==> config.mk <==
export PLATFORM = asap7
export DESIGN_NAME = muldiv_seq_flat
export DESIGN_NICKNAME = d
export VERILOG_FILES = /design/src/rtl/cpu_pkg.sv /design/src/rtl/muldiv_seq_if.sv /design/src/rtl/muldiv_step.sv /design/src/rtl/muldiv_seq.sv /design/src/flat_wrapper.sv
export SDC_FILE = /design/constraint.sdc
export NUM_CORES = 1
export LEC_CHECK = 0
export ABC_AREA = 1
export BUFFER_PORTS_ARGS = -buffer_cell BUFx2_ASAP7_75t_R
export CAP_MARGIN = 20
export CORE_MARGIN = 1
export CORE_UTILIZATION = 44
export CORNER = TC
export CTS_CLUSTER_SIZE = 14
export DETAILED_ROUTE_END_ITERATION = 10
export GPL_ROUTABILITY_DRIVEN = 0
export HOLD_SLACK_MARGIN = 2.0
export PLACE_DENSITY = 0.74
export SYNTH_ARGS = -nofsm -noshare
export SYNTH_HDL_FRONTEND = slang
export SYNTH_SLANG_ARGS = --single-unit
==> constraint.sdc <==
# times in ps, capacitances in fF
create_clock -name clk -period 508 [get_ports clk]
set_input_delay 101.6 -clock clk [delete_from_list [all_inputs] [get_ports clk]]
set_output_delay 101.6 -clock clk [all_outputs]
set_load 2 [all_outputs]
==> src/rtl/cpu_pkg.sv <==
// Shared CPU constants: R-type funct codes for the multiply/divide unit and its
// sequencer states, also used by the main control decoder.
package cpu_pkg;

    localparam logic [5:0] FN_MFHI  = 6'b010000;
    localparam logic [5:0] FN_MTHI  = 6'b010001;
    localparam logic [5:0] FN_MFLO  = 6'b010010;
    localparam logic [5:0] FN_MTLO  = 6'b010011;
    localparam logic [5:0] FN_MULT  = 6'b011000;
    localparam logic [5:0] FN_MULTU = 6'b011001;
    localparam logic [5:0] FN_DIV   = 6'b011010;
    localparam logic [5:0] FN_DIVU  = 6'b011011;

    typedef enum logic [1:0] {
        MD_IDLE = 2'd0,
        MD_CALC = 2'd1,
        MD_FIX  = 2'd2
    } md_state_e;

    typedef enum logic {
        MODE_MUL = 1'b0,
        MODE_DIV = 1'b1
    } md_mode_e;

    function automatic logic is_md_funct(input logic [5:0] f);
        return (f == FN_MFHI) || (f == FN_MTHI) || (f == FN_MFLO) || (f == FN_MTLO) ||
               (f == FN_MULT) || (f == FN_MULTU) || (f == FN_DIV) || (f == FN_DIVU);
    endfunction

    // MULT/MULTU/DIV/DIVU share 0110xx: bit 1 selects divide, bit 0 selects unsigned.
    function automatic logic is_calc_funct(input logic [5:0] f);
        return f[5:2] == 4'b0110;
    endfunction

endpackage

==> src/rtl/muldiv_seq_if.sv <==
// EX-stage request/response bundle between the pipeline and the mul/div sequencer.
interface muldiv_seq_if;

    logic        op_valid;
    logic [5:0]  funct;
    logic [31:0] a;
    logic [31:0] b;
    logic        cancel;
    logic        busy;
    logic        stall;
    logic        done;
    logic [31:0] mf_data;
    logic [31:0] hi;
    logic [31:0] lo;

    modport master (
        output op_valid, funct, a, b, cancel,
        input  busy, stall, done, mf_data, hi, lo
    );

    modport slave (
        input  op_valid, funct, a, b, cancel,
        output busy, stall, done, mf_data, hi, lo
    );

endinterface

==> src/rtl/muldiv_step.sv <==
// One iteration of the unsigned shift-add multiply or restoring divide loop
// on the 64-bit working register {acc,mplier} / {rem,quot}.
module muldiv_step
    import cpu_pkg::*;
(
    input  md_mode_e    mode,
    input  logic [63:0] work_in,
    input  logic [31:0] operand,
    output logic [63:0] work_out
);

    logic [32:0] mul_sum;
    logic [32:0] div_trial;
    logic [31:0] div_diff;

    // When the trial fits, trial - divisor is below the divisor, so 32 bits suffice.
    // With a zero divisor every step subtracts nothing: quotient all ones, remainder = dividend.
    always_comb begin
        mul_sum   = {1'b0, work_in[63:32]} + (work_in[0] ? {1'b0, operand} : 33'd0);
        div_trial = work_in[63:31];
        div_diff  = div_trial[31:0] - operand;
        work_out  = {mul_sum, work_in[31:1]};
        if (mode == MODE_DIV) begin
            if (div_trial >= {1'b0, operand}) begin
                work_out = {div_diff, work_in[30:0], 1'b1};
            end else begin
                work_out = {div_trial[31:0], work_in[30:0], 1'b0};
            end
        end
    end

endmodule

==> src/rtl/muldiv_seq.sv <==
// Iterative multiply/divide sequencer owning HI/LO: 32 CALC cycles plus one FIX
// cycle per MULT/DIV, stalling further md instructions while it runs.
module muldiv_seq
    import cpu_pkg::*;
(
    input  logic         clk,
    input  logic         reset,
    muldiv_seq_if.slave  md
);

    md_state_e   state_q, state_d;
    md_mode_e    mode_q, mode_d;
    logic [4:0]  cnt_q, cnt_d;
    logic [63:0] work_q, work_d;
    logic [31:0] operand_q, operand_d;
    logic        neg_q, neg_d;
    logic        neg_rem_q, neg_rem_d;
    logic [31:0] hi_q, hi_d;
    logic [31:0] lo_q, lo_d;
    logic        done_q, done_d;

    logic        is_signed;
    logic        a_neg;
    logic        b_neg;
    logic [31:0] a_mag;
    logic [31:0] b_mag;
    logic        div_zero;
    logic [63:0] product;
    logic [63:0] step_out;

    muldiv_step u_step (
        .mode     (mode_q),
        .work_in  (work_q),
        .operand  (operand_q),
        .work_out (step_out)
    );

    always_comb begin
        state_d   = state_q;
        mode_d    = mode_q;
        cnt_d     = cnt_q;
        work_d    = work_q;
        operand_d = operand_q;
        neg_d     = neg_q;
        neg_rem_d = neg_rem_q;
        hi_d      = hi_q;
        lo_d      = lo_q;
        done_d    = 1'b0;

        is_signed = ~md.funct[0];
        a_neg     = is_signed & md.a[31];
        b_neg     = is_signed & md.b[31];
        a_mag     = a_neg ? -md.a : md.a;
        b_mag     = b_neg ? -md.b : md.b;
        div_zero  = md.funct[1] & (md.b == 32'd0);
        product   = neg_q ? -work_q : work_q;

        case (state_q)
            MD_IDLE: begin
                if (md.op_valid && !md.cancel) begin
                    if (is_calc_funct(md.funct)) begin
                        // Divide by zero runs the raw dividend unsigned so the loop yields HI=a, LO=all ones.
                        mode_d    = md.funct[1] ? MODE_DIV : MODE_MUL;
                        work_d    = {32'd0, div_zero ? md.a : a_mag};
                        operand_d = b_mag;
                        neg_d     = ~div_zero & (a_neg ^ b_neg);
                        neg_rem_d = ~div_zero & a_neg;
                        cnt_d     = 5'd0;
                        state_d   = MD_CALC;
                    end else if (md.funct == FN_MTHI) begin
                        hi_d = md.a;
                    end else if (md.funct == FN_MTLO) begin
                        lo_d = md.a;
                    end
                end
            end
            MD_CALC: begin
                work_d = step_out;
                cnt_d  = cnt_q + 5'd1;
                if (cnt_q == 5'd31) begin
                    state_d = MD_FIX;
                end
            end
            MD_FIX: begin
                if (mode_q == MODE_MUL) begin
                    hi_d = product[63:32];
                    lo_d = product[31:0];
                end else begin
                    hi_d = neg_rem_q ? -work_q[63:32] : work_q[63:32];
                    lo_d = neg_q ? -work_q[31:0] : work_q[31:0];
                end
                done_d  = 1'b1;
                state_d = MD_IDLE;
            end
            default: begin
                state_d = MD_IDLE;
            end
        endcase

        // A flush kills whatever is in flight, including a same-cycle accept or HI/LO write.
        if (md.cancel) begin
            state_d = MD_IDLE;
            hi_d    = hi_q;
            lo_d    = lo_q;
            done_d  = 1'b0;
        end
    end

    always_ff @(posedge clk or posedge reset) begin
        if (reset) begin
            state_q   <= MD_IDLE;
            mode_q    <= MODE_MUL;
            cnt_q     <= 5'd0;
            work_q    <= 64'd0;
            operand_q <= 32'd0;
            neg_q     <= 1'b0;
            neg_rem_q <= 1'b0;
            hi_q      <= 32'd0;
            lo_q      <= 32'd0;
            done_q    <= 1'b0;
        end else begin
            state_q   <= state_d;
            mode_q    <= mode_d;
            cnt_q     <= cnt_d;
            work_q    <= work_d;
            operand_q <= operand_d;
            neg_q     <= neg_d;
            neg_rem_q <= neg_rem_d;
            hi_q      <= hi_d;
            lo_q      <= lo_d;
            done_q    <= done_d;
        end
    end

    assign md.busy    = (state_q != MD_IDLE);
    assign md.stall   = md.busy & md.op_valid & is_md_funct(md.funct);
    assign md.done    = done_q;
    assign md.hi      = hi_q;
    assign md.lo      = lo_q;
    assign md.mf_data = !md.op_valid           ? 32'd0 :
                        (md.funct == FN_MFHI)  ? hi_q  :
                        (md.funct == FN_MFLO)  ? lo_q  : 32'd0;

endmodule

==> src/flat_wrapper.sv <==
// flat-port wrapper written by rule: the top's interface ports become plain ports
module muldiv_seq_flat import cpu_pkg::*;
  (clk, reset, md_op_valid, md_funct, md_a, md_b, md_cancel, md_busy, md_stall, md_done, md_mf_data, md_hi, md_lo);
  muldiv_seq_if md_i ();
  input  logic clk;
  input  logic reset;
  input wire logic [$bits(md_i.op_valid)-1:0] md_op_valid;
  input wire logic [$bits(md_i.funct)-1:0] md_funct;
  input wire logic [$bits(md_i.a)-1:0] md_a;
  input wire logic [$bits(md_i.b)-1:0] md_b;
  input wire logic [$bits(md_i.cancel)-1:0] md_cancel;
  output wire logic [$bits(md_i.busy)-1:0] md_busy;
  output wire logic [$bits(md_i.stall)-1:0] md_stall;
  output wire logic [$bits(md_i.done)-1:0] md_done;
  output wire logic [$bits(md_i.mf_data)-1:0] md_mf_data;
  output wire logic [$bits(md_i.hi)-1:0] md_hi;
  output wire logic [$bits(md_i.lo)-1:0] md_lo;
  assign md_i.op_valid = md_op_valid;
  assign md_i.funct = md_funct;
  assign md_i.a = md_a;
  assign md_i.b = md_b;
  assign md_i.cancel = md_cancel;
  assign md_busy = md_i.busy;
  assign md_stall = md_i.stall;
  assign md_done = md_i.done;
  assign md_mf_data = md_i.mf_data;
  assign md_hi = md_i.hi;
  assign md_lo = md_i.lo;
  muldiv_seq u_core (.clk(clk), .reset(reset), .md(md_i));
endmodule
# ---- Word level (Yosys, flattened, before mapping)
# Cells that the tools add are included.
dict set report op_classes {
  n_addsub 8
  magnitude_cmp 1
  eq_ne 21
  muxes 37
  n_bitwise 11
  reduce_logical 19
}
# operator n
set op_table {}
lappend op_table {{32-bit 2-to-1 mux} 18}
lappend op_table {{64-bit 2-to-1 mux} 5}
lappend op_table {{32-bit negation} 4}
lappend op_table {{32-bit case mux with 2 select lines} 2}
lappend op_table {{64-bit case mux with 2 select lines} 1}
lappend op_table {{64-bit negation} 1}
lappend op_table {{6-bit by 5-bit == test with 1-bit output, second input constant} 8}
lappend op_table {{32-bit by 33-bit adder with 33-bit output} 1}
lappend op_table {{33-bit by 32-bit greater-or-equal comparator with 1-bit output} 1}
lappend op_table {{32-bit zero test} 1}
lappend op_table {{32-bit subtractor} 1}
lappend op_table {{5-bit 2-to-1 mux} 2}
lappend op_table {{5-bit case mux with 2 select lines} 1}
lappend op_table {{3-bit by 2-bit != test with 1-bit output, second input constant} 3}
lappend op_table {{3-bit AND reduction} 3}
lappend op_table {{2-bit 2-to-1 mux} 4}
lappend op_table {{2-bit by 1-bit != test with 1-bit output, second input constant} 4}
lappend op_table {{1-bit bitwise AND} 7}
lappend op_table {{1-bit logical OR} 7}
lappend op_table {{6-bit AND reduction} 1}
lappend op_table {{2-bit nonzero test} 3}
lappend op_table {{5-bit by 1-bit adder with 5-bit output, second input constant} 1}
lappend op_table {{5-bit == test, second input constant} 1}
lappend op_table {{5-bit AND reduction} 1}
lappend op_table {{other kinds (11)} 16}
dict set report totals {
  reg_bits 171
  inputBits 74
  wordCells 107
}

# ---- Longest topological paths before layout
# Gate-level depths: netlist of the first run.
dict set report depth {
  word_depth 9
  ltp_mapped 17
  depth_no_buf 15
}

# ---- Hierarchy
# From an unflattened synthesis of the first run, not the netlist that was laid out.
dict set report unflattened {
  cells_unflattened 3126
  area_unflattened_um2 347.398
}
# mod instances cells_each area_each_um2
set modules_own_cells {}
lappend modules_own_cells {muldiv_seq 1 1843 218.146}
lappend modules_own_cells {muldiv_step 1 1283 129.252}

# ---- Worst setup path after synthesis of the first run
# OpenSTA, ideal clock, no wires.
dict set report synth_timing {
  kind {reg2reg}
  start {register u_core.work_q[0]}
  end {register u_core.work_q[55]}
  setup_ps 28.3
  arrival_time_ps 369.7
  t_required_ps 479.7
  path_slack_ps 109.9
  stages_incl_launch_ff 17
  path_buffers 2
  path_cell_list {DFFASRHQNx1 -> BUFx12f -> BUFx12f -> NOR2x1 -> NAND2x1 -> FAx1 -> INVx1 -> OAI21x1 -> NAND2x1 -> AND2x2 -> INVx1 -> NAND2x1 -> INVx1 -> OAI21x1 -> AOI21x1 -> AOI21x1 -> OAI21x1}
}
dict set report synth_between {
  elab_chain_len 4
}
# element line
set synth_rtl {}
lappend synth_rtl {{start, declared} muldiv_seq.sv:14} ;# logic [63:0] work_q, work_d;
lappend synth_rtl {{start signal, assigned} muldiv_seq.sv:125} ;# work_q <= work_d;
lappend synth_rtl {{32-bit 2-to-1 mux} muldiv_step.sv:19} ;# mul_sum = {1'b0, work_in[63:32]} + (work_in[0] ? {1'b0, operand} : 33'd0);
lappend synth_rtl {{32-bit by 33-bit adder with 33-bit output} muldiv_step.sv:19}
lappend synth_rtl {{64-bit 2-to-1 mux} muldiv_step.sv:23} ;# if (mode == MODE_DIV) begin
lappend synth_rtl {{64-bit case mux with 2 select lines} muldiv_seq.sv:58} ;# case (state_q)
# Every way passes these cells.
# A chain may end at the register's enable or synchronous reset.

# ---- Worst setup path after layout of the first run
dict set report layout_timing {
  start {register u_core.work_q[0]}
  end {register u_core.work_q[59]}
}
# The elaborated chain is that of the path after synthesis.

==> results of run 1 <==
## metal layers
layer / wire length [um] / part of all wire, %
M4: 1428 / 16
M7: 3 / 0.033
M2: 3229 / 35
M3: 4262 / 47
M6: 8 / 0.087
M5: 224 / 2.4
## worst max path at each step
stage                                            start                             to  slack, ps  depth (start not counted)
after detailed placement  u_core.work_q[0]$_DFFE_PP0P_  u_core.work_q[59]$_DFFE_PP0P_         47                         14
final                     u_core.work_q[0]$_DFFE_PP0P_  u_core.work_q[59]$_DFFE_PP0P_         32                         14
after CTS                 u_core.work_q[0]$_DFFE_PP0P_  u_core.work_q[59]$_DFFE_PP0P_         35                         14
after floorplan           u_core.work_q[0]$_DFFE_PP0P_  u_core.work_q[55]$_DFFE_PP0P_        110                         16
after global routing      u_core.work_q[0]$_DFFE_PP0P_  u_core.work_q[59]$_DFFE_PP0P_         19                         16
after global placement    u_core.work_q[0]$_DFFE_PP0P_  u_core.work_q[59]$_DFFE_PP0P_         53                         14
## area by class of cell
class / count / area [um^2] / area share (%)
inverter: 414 / 18.71 / 5.275
multi-input combinational: 2154 / 227.3 / 64.10
clock inverter: 15 / 3.630 / 1.024
sequential: 171 / 64.82 / 18.28
tap: 251 / 7.319 / 2.064
tie: 171 / 7.480 / 2.109
timing repair buffer: 249 / 20.03 / 5.649
clock buffer: 17 / 5.307 / 1.497
## metrics by stage
step           setup WS [ps]  area (um^2)  power (W)  util (%)
5_1_grt                19.26        354.6   0.004071     48.35
3_5_place_dp           47.05        345.7   0.003447     47.14
6_report               31.67        354.6   0.003946     48.35
4_1_cts                34.80        354.6   0.003918     48.35
3_3_place_gp           53.05        345.7   0.003425     47.14
2_1_floorplan          109.9        333.5   0.003130         -
## power groups by stage
stage          Sequential, W  Clock [W]  Combinational, W
3_5_place_dp        0.000709          0           0.00274
3_3_place_gp        0.000708          0           0.00272
5_1_grt             0.000714   0.000485           0.00287
4_1_cts             0.000701   0.000473           0.00274
2_1_floorplan       0.000631          0           0.00250
6_report            0.000707   0.000470           0.00277
## worst max-delay path, cell delays in order, from the launching register on
cell         delay [ps]
DFFASRHQNx1         103
BUFx6f               46
BUFx3                34
OR3x1                36
NAND2x1              35
NOR2x2               23
NAND2x1              23
NOR2x1               25
NAND2x1              18
AOI21x1              22
INVx2                15
NAND3x1              11
AOI21x1              15
AOI21x1              15
OAI21x1              14
## flip-flops by register name, indices dropped and copies added (netlist names)
| register | count |
|---|---|
| u_core.operand_q | 32 |
| u_core.cnt_q | 5 |
| u_core.work_q | 64 |
| u_core.md.lo | 32 |
| u_core.state_q | 2 |
| u_core.neg_rem_q | 1 |
| u_core.neg_q | 1 |
| u_core.mode_q | 1 |
| u_core.md.hi | 32 |
| u_core.md.done | 1 |
## layout by cell type (no fill, tap or decap), types with 11 or more instances in the layout
master | netlist | layout
NOR2x2 | 24 | 24
INVx2 | 17 | 19
OAI21x1 | 248 | 248
BUFx2 | 113 | 172
AO21x1 | 232 | 232
NOR3x1 | 32 | 32
OA21x2 | 138 | 138
BUFx6f | 22 | 11
OA22x2 | 11 | 11
NAND3x1 | 30 | 30
DFFASRHQNx1 | 171 | 171
AND4x1 | 19 | 19
BUFx3 | 9 | 65
NOR2x1 | 308 | 308
AND3x1 | 84 | 84
AOI21x1 | 241 | 241
XOR2x2 | 104 | 104
OR3x1 | 60 | 60
AOI22x1 | 33 | 33
NAND2x2 | 22 | 22
XNOR2x2 | 29 | 29
TIEHIx1 | 1 | 171
INVx1 | 391 | 386
NAND2x1 | 269 | 269
AND2x2 | 195 | 195
AO32x1 | 37 | 37
BUFx16f | 0 | 16
## kinds of logic after synthesis
| group | after synthesis | synth area share (%) |
|---|---|---|
| simple gates | 1062 | 30.97 |
| compound gates | 953 | 31.90 |
| buf+inv | 576 | 10.40 |
| flops | 171 | 19.88 |
| xor+xnor | 134 | 6.595 |
| fa+ha+maj | 5 | 0.2459 |
| other cells | 1 | 0.01341 |
==> impl_metrics.tcl, run 1 <==
set metrics [dict create \
    p_seq_share_pct 17.9 \
    cts_setup_buffers 0 \
    status "completed" \
    ios 173 \
    synthDistinctLibCells 42 \
    synth-seq-cells 171 \
    switchingPower_w 0.002090 \
    clockBufferDepth 2 \
    nets 3254 \
    drtAntennaViolNets 0 \
    viasPerCell 7.787 \
    first_pass_iters 5 \
    drv_slew 0 \
    endpoint_kind "flip-flop" \
    grt_max_degree 77 \
    maxCapViolations 0 \
    yosysTopAreaCellShare_pct 19.88 \
    finalCritPeriodShare_pct 93.77 \
    arrival_ps 534 \
    start_kind "flip-flop" \
    syn_avg_cell_area_um2 0.1124 \
    clock-sinks 171 \
    crit_type "reg2reg" \
    cts_tree "done" \
    synth_most_common_cell "INVx1" \
    internal_power_w 0.001856 \
    synthTopCellsByArea "DFFASRHQNx1 (20%), OAI21x1 (8.9%), AOI21x1 (8.6%)" \
    fp.dieArea_um2 854.0 \
    fillers 3976 \
    grtUsageTotal_pct 12.68 \
    fp.coreArea_um2 733.4 \
    routed-via-count 26800 \
    rrSetupSlack_ps 32 \
    p_comb_share_pct 70.2 \
    pwr-share-clk_pct 11.9 \
    finalCriticalPeriod_ps 476.3 \
    die_h_um 29.22 \
    tightest_slew_ps 287.4 \
    ctsHoldBuffers 0 \
    grt-busiest-layer "M2" \
    reg2reg_depth 14 \
    grtUsagem4_pct 4.510 \
    synth_cells 2902 \
    timing.rr.start "u_core.work_q[0]$_DFFE_PP0P_" \
    path_clk_slew_ps 15 \
    fin_skew_ps 10.56 \
    synth_ff_type "DFFASRHQNx1" \
    row_count 100 \
    switching_share_pct 52.97 \
    io_buffers 172 \
    slew_headroom_pct 10.20 \
    yosysSeqAreaShare_pct 19.88 \
    hold_viol_final 0 \
    cts_made_buffers 17 \
    hold_ws_ps 29.60 \
    drc 0 \
    synth.largest_area_cell "DFFASRHQNx1" \
    initial_core_util_pct 44.47 \
    cp.required_ps 565 \
    r2r-end "u_core.work_q[59]$_DFFE_PP0P_" \
    drtIter0Drc 606 \
    dp_cells 3410 \
    power_density_nw_per_um2 11130 \
    fmax_ghz 2.099 \
    tns_ps 0 \
    wl_mm 9.156 \
    finalNonFillerCells 3442 \
    gr-total-overflow 0 \
    synth.top_cells.by_count "INVx1 (391), NOR2x1 (308), NAND2x1 (269), OAI21x1 (248), AOI21x1 (241)" \
    die_w_um 29.22 \
    wl_per_cell_um 2.660 \
    ys.warnings.count 1 \
    grt_pass1_vias 23300 \
    htreeDepth 4 \
    grt_util_m2_pct 30.89 \
    grtUsagem3_pct 24.37 \
    drive_gt1_share_pct 26.64 \
    clock_latency_ps 86 \
    rsz0062_at_grt "false" \
    hold_class "in2async" \
    syn_area_um2 326.1 \
    antennaDiodeCount 0 \
    grt_pass1_wl_mm 13.53 \
    setup_violations 0 \
    p_leak_nw 273.2 \
    cp_max_fo 22 \
    place_hpwl_mm 7.365 \
    cts_resized 0 \
    areaGrowthSynthToFinish_pct 8.746 \
    peakVddDrop_uv 5197 \
    synth-async-reset-ratio_pct 100.0 \
    clockRootBuffer "BUFx8" \
]
No activity file was read; power rests on OpenSTA's default activity.
==> inputs of run 2 (changes only) <==
CTS_BUF_LIST = BUFx8_ASAP7_75t_R   (was not set)
CTS_CLUSTER_DIAMETER = 8   (was not set)
==> impl_metrics.tcl, run 2 (synthesis results as in run 1) <==
set metrics [dict create \
    drv_slew 0 \
    cts_tree "done" \
    hold_class "in2async" \
    peakVddDrop_uv 3848 \
    routed-via-count 26710 \
    gr-total-overflow 0 \
    slew_headroom_pct 10.34 \
    start_kind "flip-flop" \
    die_h_um 29.22 \
    nets 3254 \
    r2r-end "u_core.work_q[59]$_DFFE_PP0P_" \
    final_common_cell "INVx1" \
    finalCritPeriodShare_pct 93.22 \
    cp.required_ps 557 \
    power_density_nw_per_um2 10800 \
    wl_per_cell_um 2.649 \
    crit_type "reg2reg" \
    status "completed" \
    design_area_um2 352.3 \
    cp_max_fo 22 \
    rsz0062_at_grt "false" \
    tightest_slew_ps 286.9 \
    clock-sinks 171 \
    cts_resized 0 \
    ios 173 \
    grt_max_degree 77 \
    drc 0 \
    die_w_um 29.22 \
    fp.dieArea_um2 854.0 \
    clockRootBuffer "BUFx8" \
    grt_pass1_wl_mm 13.49 \
    placed_area_um2 345.7 \
    arrival_ps 523 \
    rrSetupSlack_ps 34 \
    fillers 4008 \
    fp.coreArea_um2 733.4 \
    timing.rr.start "u_core.work_q[0]$_DFFE_PP0P_" \
    antennaDiodeCount 0 \
    row_count 100 \
    io_buffers 172 \
    reg2reg_depth 14 \
    path_clk_slew_ps 22 \
    mostFrequentLayoutCells "INVx1 (386), NOR2x1 (308), NAND2x1 (269)" \
    drtAntennaViolNets 0 \
    fin_skew_ps 8.264 \
    cts_made_buffers 17 \
    power_w 0.003805 \
    grtUsageTotal_pct 12.66 \
    tns_ps 0 \
    regMostFlops "u_core.work_q" \
    maxCapViolations 0 \
    fmax_ghz 2.112 \
    place_hpwl_mm 7.365 \
    wl_mm 9.118 \
    finalCriticalPeriod_ps 473.6 \
    hold_viol_final 0 \
    ctsHoldBuffers 0 \
    areaGrowthSynthToFinish_pct 8.030 \
    initial_core_util_pct 44.47 \
    drtIter0Drc 515 \
    clock_latency_ps 76 \
    cts_setup_buffers 0 \
    setup_violations 0 \
    p_leak_nw 268.8 \
    clockBufferDepth 2 \
    drive_gt1_share_pct 26.64 \
    viasPerCell 7.759 \
    grt_pass1_vias 23260 \
    first_pass_iters 5 \
    largest_register_ffs 64 \
    htreeDepth 4 \
    endpoint_kind "flip-flop" \
]
[run 2: cell types whose count changed in the layout (fill, tap and decap cells not counted)]
cell and delta:
BUFx16f -16, BUFx8 +16
[run 2: where the power goes]
part           leakage [nW]  internal [W]  switching, W
registers              30.5      0.000526      0.000178
logic                   232       0.00108       0.00169
clock network          6.71      0.000138      0.000198
[run 2: worst max-delay path by stage]
stage,from,endpoint
3_5_place_dp,u_core.work_q[0]$_DFFE_PP0P_,u_core.work_q[59]$_DFFE_PP0P_
2_1_floorplan,u_core.work_q[0]$_DFFE_PP0P_,u_core.work_q[55]$_DFFE_PP0P_
5_1_grt,u_core.work_q[0]$_DFFE_PP0P_,u_core.work_q[59]$_DFFE_PP0P_
6_report,u_core.work_q[0]$_DFFE_PP0P_,u_core.work_q[59]$_DFFE_PP0P_
4_1_cts,u_core.work_q[0]$_DFFE_PP0P_,u_core.work_q[59]$_DFFE_PP0P_
3_3_place_gp,u_core.work_q[0]$_DFFE_PP0P_,u_core.work_q[59]$_DFFE_PP0P_
[run 2: per-stage QoR]
step           hold WS, ps  setup WS, ps  cells  utilization, %
2_1_floorplan        56.37         109.9   3072               -
3_3_place_gp         58.63         53.05   3410           47.14
3_5_place_dp         58.63         47.05   3410           47.14
4_1_cts              42.99         42.34   3442           48.04
5_1_grt              36.33         21.22   3442           48.04
6_report             41.19         34.43   3442           48.04
[run 2: worst max-delay path, cell delays in order (launching register included)]
cell and delay, ps:
DFFASRHQNx1 104, BUFx6f 47, BUFx3 33, OR3x1 36, NAND2x1 35, NOR2x2 23, NAND2x1 23, NOR2x1 25
NAND2x1 18, AOI21x1 22, INVx2 15, NAND3x1 11, AOI21x1 15, AOI21x1 15, OAI21x1 14
[run 2: final cells by class]
class | count | area (um^2) | area share (%)
clock inverter | 15 | 3.630 | 1.031
tie | 171 | 7.480 | 2.123
timing repair buffer | 249 | 20.03 | 5.687
tap | 251 | 7.319 | 2.078
clock buffer | 17 | 2.974 | 0.8443
sequential | 171 | 64.82 | 18.40
multi-input combinational | 2154 | 227.3 | 64.53
inverter | 414 | 18.71 | 5.310
[run 2: metal layers]
metal	routed length (um)	share of wire, %	vias up	GRT usage [%]
M3	4225	46	2141	24.18
M2	3190	35	14500	30.83
M5	232	2.5	10	2.566
M1	-	-	9869	-
M7	3	0.033	-	0.04545
M6	10	0.11	2	0
M4	1456	16	189	4.434
